File: config.mk
export PLATFORM = ihp-sg13g2
export DESIGN_NAME = alu_seq_ctrl_flat
export DESIGN_NICKNAME = d
export VERILOG_FILES = /design/src/rtl/alu_seq_ctrl_if.sv /design/src/rtl/alu_seq_ctrl.sv /design/src/flat_wrapper.sv
export SDC_FILE = /design/constraint.sdc
export NUM_CORES = 1
export LEC_CHECK = 0
export BUFFER_PORTS_ARGS = -buffer_cell sg13g2_buf_2
export CAP_MARGIN = 20
export CORE_UTILIZATION = 45
export CTS_CLUSTER_DIAMETER = 80
export DETAILED_ROUTE_END_ITERATION = 6
export PLACE_DENSITY = 0.66
export SETUP_SLACK_MARGIN = 0.5
export SYNTH_ARGS = -nofsm -noshare
export SYNTH_HDL_FRONTEND = slang
export SYNTH_SLANG_ARGS = --single-unit
File: constraint.sdc
create_clock -name CLK -period 1.46 [get_ports CLK]
set_input_delay 0.292 -clock CLK [delete_from_list [all_inputs] [get_ports CLK]]
set_output_delay 0.292 -clock CLK [all_outputs]
set_load 0.01 [all_outputs]
File: src/rtl/alu_seq_ctrl_if.sv
// rtl/alu_seq_ctrl_if.sv - instruction fetch bus between sequencer and instruction memory
interface alu_seq_ctrl_if #(
  parameter int AW = 8
) ();
  logic          instr_req;
  logic [AW-1:0] instr_addr;
  logic [15:0]   instr_rdata;
  logic          instr_valid;

  modport master (
    output instr_req,
    output instr_addr,
    input  instr_rdata,
    input  instr_valid
  );

  modport slave (
    input  instr_req,
    input  instr_addr,
    output instr_rdata,
    output instr_valid
  );
endinterface

File: src/rtl/alu_seq_ctrl.sv
// rtl/alu_seq_ctrl.sv - multicycle fetch/decode/execute sequencer for the ALU datapath
module alu_seq_ctrl #(
  parameter int            AW       = 8,
  parameter logic [AW-1:0] RESET_PC = '0
) (
  input  logic                 CLK,
  input  logic                 reset,
  input  logic                 start,
  alu_seq_ctrl_if.master       ibus,
  input  logic                 zero,
  output logic                 write_enable,
  output logic                 ALUSrc,
  output logic [1:0]           ALUControl,
  output logic [3:0]           RA1,
  output logic [3:0]           RA2,
  output logic [3:0]           WA,
  output logic [7:0]           immediate,
  output logic                 busy,
  output logic                 halted
);

  typedef enum logic [1:0] {
    IDLE   = 2'd0,
    FETCH  = 2'd1,
    EXEC   = 2'd2,
    HALTED = 2'd3
  } state_t;

  localparam logic [3:0] OP_ADD  = 4'h1;
  localparam logic [3:0] OP_SUB  = 4'h2;
  localparam logic [3:0] OP_AND  = 4'h3;
  localparam logic [3:0] OP_OR   = 4'h4;
  localparam logic [3:0] OP_ADDI = 4'h5;
  localparam logic [3:0] OP_ANDI = 4'h6;
  localparam logic [3:0] OP_ORI  = 4'h7;
  localparam logic [3:0] OP_BZ   = 4'h8;
  localparam logic [3:0] OP_BNZ  = 4'h9;
  localparam logic [3:0] OP_JMP  = 4'hA;
  localparam logic [3:0] OP_HALT = 4'hF;

  state_t        state;
  logic [AW-1:0] pc;
  logic [15:0]   ir;
  logic [3:0]    op;
  logic [AW-1:0] pc_inc;
  logic [AW-1:0] br_target;
  logic [AW-1:0] next_pc;

  assign op        = ir[15:12];
  assign pc_inc    = pc + AW'(1);
  // Branch offset is an 8-bit two's complement displacement relative to the branch itself.
  assign br_target = pc + AW'($signed(ir[7:0]));

  // The fetch port is a pure decode of the state register so reset clears it immediately.
  assign ibus.instr_req  = (state == FETCH);
  assign ibus.instr_addr = pc;

  // Select the PC that follows the instruction currently in EXEC.
  always_comb begin
    next_pc = pc_inc;
    case (op)
      OP_BZ:   next_pc = zero  ? br_target : pc_inc;
      OP_BNZ:  next_pc = !zero ? br_target : pc_inc;
      OP_JMP:  next_pc = ir[AW-1:0];
      default: next_pc = pc_inc;
    endcase
  end

  // Sequencer FSM: owns PC, IR and the registered busy/halted status flags.
  always_ff @(posedge CLK or posedge reset) begin
    if (reset) begin
      state  <= IDLE;
      pc     <= RESET_PC;
      ir     <= '0;
      busy   <= 1'b0;
      halted <= 1'b0;
    end else begin
      case (state)
        IDLE, HALTED: begin
          if (start) begin
            state  <= FETCH;
            pc     <= RESET_PC;
            busy   <= 1'b1;
            halted <= 1'b0;
          end
        end
        FETCH: begin
          if (ibus.instr_valid) begin
            ir    <= ibus.instr_rdata;
            state <= EXEC;
          end
        end
        EXEC: begin
          pc <= next_pc;
          if (op == OP_HALT) begin
            state  <= HALTED;
            busy   <= 1'b0;
            halted <= 1'b1;
          end else begin
            state <= FETCH;
          end
        end
        default: state <= IDLE;
      endcase
    end
  end

  // Datapath controls are decoded from IR only while in EXEC and are zero otherwise.
  always_comb begin
    write_enable = 1'b0;
    ALUSrc       = 1'b0;
    ALUControl   = 2'b00;
    RA1          = 4'h0;
    RA2          = 4'h0;
    WA           = 4'h0;
    immediate    = 8'h00;
    if (state == EXEC) begin
      case (op)
        OP_ADD, OP_SUB, OP_AND, OP_OR: begin
          RA1          = ir[7:4];
          RA2          = ir[3:0];
          WA           = ir[11:8];
          write_enable = 1'b1;
          ALUControl   = 2'(op - OP_ADD);
        end
        OP_ADDI, OP_ANDI, OP_ORI: begin
          RA1          = ir[11:8];
          WA           = ir[11:8];
          ALUSrc       = 1'b1;
          immediate    = ir[7:0];
          write_enable = 1'b1;
          ALUControl   = (op == OP_ADDI) ? 2'b00 : (op == OP_ANDI) ? 2'b10 : 2'b11;
        end
        OP_BZ, OP_BNZ: begin
          // rs OR 0 drives the zero flag from the register value alone.
          RA1        = ir[11:8];
          ALUSrc     = 1'b1;
          ALUControl = 2'b11;
        end
        default: begin
          write_enable = 1'b0;
        end
      endcase
    end
  end

endmodule

File: src/flat_wrapper.sv
// flat-port wrapper written by rule: the top's interface ports become plain ports
module alu_seq_ctrl_flat 
#(
  parameter int            AW       = 8,
  parameter logic [AW-1:0] RESET_PC = '0
)
  (CLK, reset, start, zero, write_enable, ALUSrc, ALUControl, RA1, RA2, WA, immediate, busy, halted, ibus_instr_req, ibus_instr_addr, ibus_instr_rdata, ibus_instr_valid);
  alu_seq_ctrl_if #(.AW(AW)) ibus_i ();
  input  logic CLK;
  input  logic reset;
  input  logic start;
  input  logic zero;
  output logic write_enable;
  output logic ALUSrc;
  output logic [1:0] ALUControl;
  output logic [3:0] RA1;
  output logic [3:0] RA2;
  output logic [3:0] WA;
  output logic [7:0] immediate;
  output logic busy;
  output logic halted;
  output wire logic [$bits(ibus_i.instr_req)-1:0] ibus_instr_req;
  output wire logic [$bits(ibus_i.instr_addr)-1:0] ibus_instr_addr;
  input wire logic [$bits(ibus_i.instr_rdata)-1:0] ibus_instr_rdata;
  input wire logic [$bits(ibus_i.instr_valid)-1:0] ibus_instr_valid;
  assign ibus_instr_req = ibus_i.instr_req;
  assign ibus_instr_addr = ibus_i.instr_addr;
  assign ibus_i.instr_rdata = ibus_instr_rdata;
  assign ibus_i.instr_valid = ibus_instr_valid;
  alu_seq_ctrl #(.AW(AW), .RESET_PC(RESET_PC)) u_core (.CLK(CLK), .reset(reset), .start(start), .ibus(ibus_i), .zero(zero), .write_enable(write_enable), .ALUSrc(ALUSrc), .ALUControl(ALUControl), .RA1(RA1), .RA2(RA2), .WA(WA), .immediate(immediate), .busy(busy), .halted(halted));
endmodule
==> flow_summary.ini, run 1 <==
[logic_synthesis]
synth_fp_nets = 277
synth_largest_area_cell = dfrbpq_1
synth_compound_area_share_pct = 15.8
synthTopCellsByArea = dfrbpq_1, mux2_1, o21ai_1, and2_1, nand2_1
synth_seq_cells = 28
synthMuxAreaShare_pct = 8.27
synth.cell_area_mm2 = 0.00373
yosysSeqAreaShare_pct = 36.8
ys_top_cells_by_count = dfrbpq_1, nand2_1, o21ai_1, and2_1
synth_comb_area_leader = simple AND/OR/NAND/NOR gates
synthCells = 256
ys.flop_type = dfrbpq_1
synth.distinct_cells = 34
yosysMostFrequentCell = dfrbpq_1
synth_xor_area_share_pct = 6.23
syn_avg_cell_area_um2 = 14.6
yosysWarnings = 1
synth_top_area_share_pct = 36.8
synthSimpleGateAreaFrac_pct = 24.3

[timing]
worstMarginPinSlew_ns = 0.260
slew_headroom_pct = 89.6
hold_viol = 0
period_share_pct = 95.4
drv_fanout = 0
rsz0062_at_grt = yes
post-route-min-period_ns = 1.39
fin_skew_ns = 0.0115
fin_tns_setup_ns = 0
fmax_ghz = 0.718
setup_violations = 0
maxSlewViolCount = 0
fin_ws_ns = 0.0677
fin_hold_ws_ns = 0.269

[route]
num_vias = 2115
drt_first_pass_iters = 4
wl_per_cell_um = 24.0
via_per_inst = 5.83
wl_um = 8690
antenna_left = 0
dr.first_iter.drc_count = 131
drc_errors = 0

[global_route]
first_global_vias = 2103
antenna_found_initial = 0
track_usage_pct = 7.44
grt_first_pass_wirelength_um = 13400
grt_max_degree = 9
gr-total-overflow = 0

[setup_path]
r2r_end = u_core.ibus.instr_addr[7]
timing.rr.start = u_core.ir[1]
crit_fanout = 5
worst-setup-path-type = flop to output pin
crit_arrival_ns = 1.10
r2r_cells = 9
reg2reg_slack_ns = 0.21
crit_start = u_core.ir[12]
startpoint_type = flop
required_ns = 1.17
worst_setup_path_end_kind = output pin

[job]
drv_cap = 0

[floorplan]
die_w_um = 126
core-area_mm2 = 0.00789
fp.dieH_um = 126
ios = 56
rows = 23
die-area_mm2 = 0.0159
start_util_pct = 47.3
tap_cells = 0

[placement]
io_buffers = 55
preCtsSetupSlack_ns = 0.0820
place_congestion = 0.497
dp_hpwl_um = 6200

[final_layout]
antenna_cells = 0
drive_gt1_share_pct = 35.8
fin_nets = 383
multi_input_area_mm2 = 0.00213
seqCellArea_mm2 = 0.00139
n_fill_cell = 443
fin_util_pct = 62.0
area_delta_synth_final_pct = 31.1

[clocking]
root_buffer = buf_4
cts.sinks = 28
clk_latency_ns = 0.21
cts_tree = built
cts_buffer_depth = 2
clk_pin_slew_ns = 0.06
htreeDepth = 2
cts_buffers = 5

[worst_hold_path]
hold_depth = 2
holdPathEnd = u_core.ir[9]
hold_class = input pin to flop
hp-start = ibus_instr_rdata[9]

[power]
p_per_area_mw_per_mm2 = 904
peakVddDrop_mv = 10.3
power_mw = 4.42
power.leakage_nw = 215

[run_status]
status = finished clean
[cell type report]
type | instances | area share, %
inverter | 18 | 2.23
sequential | 28 | 28.5
clock buffer | 8 | 1.93
timing repair buffer | 118 | 23.7
multi-input combinational | 191 | 43.7
[cell families after synthesis]
logic type	Yosys count
buffers and inverters	37
xor gates and xnor gates	16
and+or+nand+nor	102
muxes	17
DFF	28
AOI/OAI and AO/OA	56
[metrics by stage]
step                cell area (µm²)  cells
global placement               4190    312
detailed placement             4190    312
global route                   4890    363
CTS                            4640    353
finish                         4890    363
floorplan                      3810    256
[flip-flops by register name, summed over array words and instances (netlist names)]
signal                  count
u_core.ir                  16
u_core.ibus.instr_addr      8
u_core.state                2
u_core.busy                 1
u_core.halted               1
[worst max-delay path, stage by stage, from the launching register on]
cell,delay (ns)
dfrbpq_2,0.21
o21ai_1,0.18
nand2b_1,0.14
a21oi_2,0.12
a22oi_1,0.13
inv_1,0.05
buf_2,0.08
[cells in the final DEF, fill, tap and decap left out, types with 10 or more instances in the layout]
| cell | netlist | final |
|---|---|---|
| a22oi_1 | 14 | 14 |
| and2_1 | 22 | 21 |
| buf_1 | 4 | 42 |
| buf_2 | 10 | 65 |
| buf_4 | 2 | 10 |
| dfrbpq_1 | 28 | 16 |
| dfrbpq_2 | 0 | 12 |
| inv_1 | 17 | 14 |
| mux2_1 | 17 | 17 |
| nand2_1 | 25 | 19 |
| o21ai_1 | 23 | 23 |
[power by group]
group	switching, mW	internal [mW]
registers	0.287	1.54
logic	1.11	1.15
clock network	0.183	0.150
total	1.58	2.84
[how the worst max path moves through the flow]
stage,slack (ns),to
4_1_cts,0.11,RA1[2]
3_5_place_dp,0.08,RA1[2]
5_1_grt,0.004,RA1[2]
2_1_floorplan,0.31,u_core.ibus.instr_addr[5]
6_report,0.07,RA1[2]
3_3_place_gp,0.13,RA1[1]
[layer usage]
metal   track usage [%]  vias to the layer above  routed length [µm]
Metal5                0                        -                  16
Metal1                -                     1116                   -
Metal3             11.2                       49                3570
Metal2             19.6                      948                4910
Metal4                0                        2                 197
[timing repair]
item / in CTS / in global routing
endpoints found under the setup margin: 48 / 53
resized for setup: 35 / 31
hold buffers: 0 / 0
setup buffers: 33 / 10
pin swaps: 31 / 28
(Power assumes the default switching activity.)
==> run 2: changes to the inputs <==
Settings changed: CORE_ASPECT_RATIO set to 1.5.
==> flow_summary.ini, run 2 (synthesis results as in run 1) <==
[power]
power_switching_mw = 1.60
power.leakage_nw = 224
power_mw = 4.52
swShare_pct = 35.3
pwr-share-clk_pct = 7.2
p_per_area_mw_per_mm2 = 898
p_comb_share_pct = 52.1
peakVddDrop_mv = 6.04
intPower_mw = 2.92
pwr-share-seq_pct = 40.7

[route]
num_vias = 2166
drt_first_pass_iters = 4
wl_um = 8890
dr.first_iter.drc_count = 170
wl_metal3_um = 2900
drc_errors = 0
wl_metal4_um = 557
metal2Wirelength_um = 5430
wl_per_cell_um = 23.8
via_per_inst = 5.79
antenna_left = 0

[global_route]
grtUsagemetal4_pct = 0.182
grt_first_pass_wirelength_um = 13800
grt_use_metal2_pct = 24.0
grt_busiest_layer = Metal2
gr-total-overflow = 0
use_metal3_pct = 9.02
antenna_found_initial = 0
grt_max_degree = 9
first_global_vias = 2054
track_usage_pct = 7.75

[floorplan]
tap_cells = 0
fp.dieH_um = 146
core-area_mm2 = 0.00810
die-area_mm2 = 0.0160
rows = 29
start_util_pct = 46.0
ios = 56
die_w_um = 109

[placement]
place_congestion = 0.487
dp_hpwl_um = 6480
placed_area_mm2 = 0.00421
io_buffers = 55

[clocking]
htreeDepth = 2
cts_buffers = 5
clk_latency_ns = 0.20
cts_buffer_depth = 2
root_buffer = buf_4
hold_buffers = 0
cts.sinks = 28
cts_tree = built
clk_pin_slew_ns = 0.06

[final_layout]
multi_input_area_mm2 = 0.00212
seqCellArea_mm2 = 0.00140
area_delta_synth_final_pct = 34.8
final_cell_mix = buf_2, buf_1, o21ai_1
largest_reg_flops = 16
antenna_cells = 0
fin_nets = 394
fin_util_pct = 62.0
mostFrequentLayoutCell = buf_2
n_fill_cell = 448
final_area_mm2 = 0.00503
top_register = u_core.ir
drive_gt1_share_pct = 35.6

[timing]
maxSlewViolCount = 0
period_share_pct = 93.6
post-route-min-period_ns = 1.37
drv_fanout = 0
slew_headroom_pct = 89.7
rsz0062_at_grt = yes
fin_skew_ns = 0.00630
fin_tns_setup_ns = 0
hold_viol = 0
fmax_ghz = 0.732
setup_violations = 0
worstMarginPinSlew_ns = 0.259

[setup_path]
crit_arrival_ns = 1.07
crit_family = simple AND/OR/NAND/NOR gates
crit_buf_inv = 2
required_ns = 1.17
worst_setup_path_end_kind = output pin
max_stage_delay_ns = 0.21
critPathSlowestCell = dfrbpq_2
crit_fanout = 8
cp_cell_sequence = inv_4 > nor2_2 > nand2_2 > a21oi_2 > and2_2 > and2_1 > buf_2
startpoint_type = flop
worst-setup-path-type = flop to output pin

[job]
drv_cap = 0

[run_status]
status = finished clean

[worst_hold_path]
hold_class = input pin to flop
run 2: worst register-to-register path, delay by kind of cell (launching register included):
kind	cells	stage delay (ns)
compound gates	6	0.83
flops	1	0.22
simple gates	1	0.08
run 2: worst paths after layout:
check / slack (ns) / from / endpoint / cells past startpoint
worst max-delay path: 0.09 / u_core.state[1] / RA2[0] / 7
worst min-delay path: 0.28 / ibus_instr_rdata[1] / u_core.ir[1] / 2
worst max register to register: 0.22 / u_core.ir[1] / u_core.ibus.instr_addr[7] / 7
worst min register to register: 0.31 / u_core.busy / u_core.busy / 2
max in group asynchronous: 0.79 / reset / u_core.ir[9] / 3
min in group asynchronous: 0.36 / reset / u_core.ir[15] / 2
run 2: per-stage QoR:
| stage | setup WS, ns | hold WS [ns] | std cells |
|---|---|---|---|
| final | 0.0931 | 0.279 | 374 |
| after global routing | 0.00778 | 0.268 | 374 |
| after CTS | 0.0985 | 0.274 | 358 |
| after detailed placement | 0.0843 | 0.294 | 314 |
| after global placement | 0.0750 | 0.281 | 314 |
| after floorplan | 0.311 | 0.291 | 256 |
run 2: power groups by stage:
stage                     clock [mW]  sequential (mW)  combinational (mW)
after floorplan                    0             1.72                1.44
after global placement             0             1.86                1.64
after detailed placement           0             1.86                1.66
after CTS                      0.332             1.83                2.09
after global routing           0.355             1.89                2.59
final                          0.325             1.84                2.35
run 2: repair_timing:
item                       in CTS  in global routing
setup endpoints to repair      49                 55
setup buffers                  36                 16
pin swaps                      34                 26
gates resized for setup        45                 18
run 2: cell type report:
cell class              count  share of cell area [%]
repair buffers            129                    25.8
flip-flops and latches     28                    27.8
clock buffers               8                    1.88
inverters                  18                    2.27
multi-input cells         191                    42.2
run 2: metal layers:
| metal | vias to the layer above | part of all wire, % |
|---|---|---|
| Metal2 | 943 | 61 |
| Metal3 | 92 | 33 |
| Metal5 | - | 0 |
| Metal1 | 1131 | - |
| Metal4 | 0 | 6.3 |
==> run 3: changes to the inputs <==
Settings changed: PLACE_DENSITY 0.66 to 0.69.
==> flow_summary.ini, run 3 (synthesis results as in run 1) <==
[run_status]
status = finished clean

[route]
drc_errors = 0
num_vias = 2102
wl_um = 8560
via_per_inst = 5.92
antenna_left = 0
dr.first_iter.drc_count = 141
metal2Wirelength_um = 5140
drt_first_pass_iters = 4
wl_metal4_um = 583
wl_per_cell_um = 24.1
wl_metal3_um = 2840

[timing]
setup_violations = 0
fin_skew_ns = 0.00688
fin_tns_setup_ns = 0
maxSlewViolCount = 0
drv_fanout = 0
rsz0062_at_grt = yes
hold_viol = 0
period_share_pct = 89.6
post-route-min-period_ns = 1.31
fmax_ghz = 0.764
worstMarginPinSlew_ns = 0.262
slew_headroom_pct = 89.5

[clocking]
root_buffer = buf_4
clk_latency_ns = 0.20
cts_tree = built
cts.sinks = 28
cts_buffer_depth = 2
clk_pin_slew_ns = 0.06
htreeDepth = 2
cts_buffers = 5

[placement]
dp_hpwl_um = 6350
io_buffers = 55
placed_area_mm2 = 0.00420
place_congestion = 0.478

[power]
intPower_mw = 2.73
p_comb_share_pct = 49.3
pwr-share-seq_pct = 43.3
peakVddDrop_mv = 12.3
p_per_area_mw_per_mm2 = 896
swShare_pct = 35.7
power_switching_mw = 1.51
pwr-share-clk_pct = 7.5
power.leakage_nw = 233

[final_layout]
fin_nets = 375
fin_util_pct = 58.5
final_area_mm2 = 0.00474
top_register = u_core.ir
area_delta_synth_final_pct = 27.1
n_fill_cell = 486
drive_gt1_share_pct = 32.4
largest_reg_flops = 16
antenna_cells = 0
mostFrequentLayoutCell = buf_2
final_cell_mix = buf_2, buf_1, o21ai_1

[global_route]
grtUsagemetal4_pct = 0.456
grt_max_degree = 9
gr-total-overflow = 0
grt_busiest_layer = Metal2
grt_use_metal2_pct = 22.6
grt_first_pass_wirelength_um = 13000
antenna_found_initial = 0
use_metal3_pct = 8.64
first_global_vias = 1983
track_usage_pct = 7.39

[floorplan]
core-area_mm2 = 0.00810
start_util_pct = 46.0
tap_cells = 0
die-area_mm2 = 0.0160
die_w_um = 109
ios = 56
rows = 29
fp.dieH_um = 146

[setup_path]
startpoint_type = flop
worst-setup-path-type = flop to output pin
required_ns = 1.17
crit_arrival_ns = 1.02
r2r_cells = 8
crit_fanout = 8
worst_setup_path_end_kind = output pin

[job]
drv_cap = 0

[worst_hold_path]
hold_depth = 2
hold_class = input pin to flop
==> run 3: cell types whose count changed in the layout (fill, tap and decap cells not counted), moves of 4 or more <==
cell / before / now
buf_2: 66 / 62
buf_1: 50 / 41
nor2_1: 9 / 13
buf_8: 14 / 7
nor2_2: 9 / 5
==> run 3: per-stage QoR <==
stage,hold slack [ns],instances,setup slack (ns),power [mW]
floorplan,0.291,256,0.311,3.16
finish,0.280,355,0.151,4.25
CTS,0.267,349,0.118,4.13
global route,0.269,355,0.0455,4.55
detailed placement,0.299,313,0.0959,3.53
global placement,0.277,313,0.115,3.51
==> run 3: what timing repair did <==
action	in CTS	in global routing
pin swaps	19	19
endpoints found under the setup margin	52	52
gates resized for setup	31	14
setup buffers	28	6
hold buffers	0	0
==> run 3: final timing paths <==
kind / start / endpoint / slack (ns)
worst max-delay path: u_core.state[1] / RA1[2] / 0.15
worst min-delay path: ibus_instr_rdata[8] / u_core.ir[8] / 0.28
worst max register to register: u_core.ibus.instr_addr[1] / u_core.ibus.instr_addr[7] / 0.21
worst min register to register: u_core.busy / u_core.busy / 0.30
max in group asynchronous: reset / u_core.ir[0] / 0.77
min in group asynchronous: reset / u_core.ibus.instr_addr[6] / 0.37
==> run 3: power groups by stage <==
stage               combinational (mW)  clock [mW]  sequential [mW]
floorplan                         1.44           0             1.72
finish                            2.09       0.317             1.84
CTS                               1.98       0.329             1.82
global route                      2.32       0.354             1.88
detailed placement                1.69           0             1.84
global placement                  1.67           0             1.84
==> run 3: metal layers <==
metal   up-vias  share of wire, %
Metal5        -                 0
Metal4        0               6.8
Metal3       77                33
Metal2      928                60
Metal1     1097                 -
==> run 3: cell type report <==
| cell class | instances | area [µm²] | area share, % |
|---|---|---|---|
| multi-input combinational | 191 | 2090 | 44.1 |
| clock buffer | 8 | 94.3 | 1.99 |
| timing repair buffer | 110 | 1050 | 22.1 |
| sequential | 28 | 1400 | 29.5 |
| inverter | 18 | 109 | 2.30 |
==> run 3: critical path: stages, from the launching register on <==
cell      delay (ns)
dfrbpq_2        0.21
inv_4           0.03
nor2_2          0.07
nand2_2         0.07
a21oi_2         0.07
and2_2          0.16
a22oi_1         0.09
inv_1           0.05
buf_2           0.08
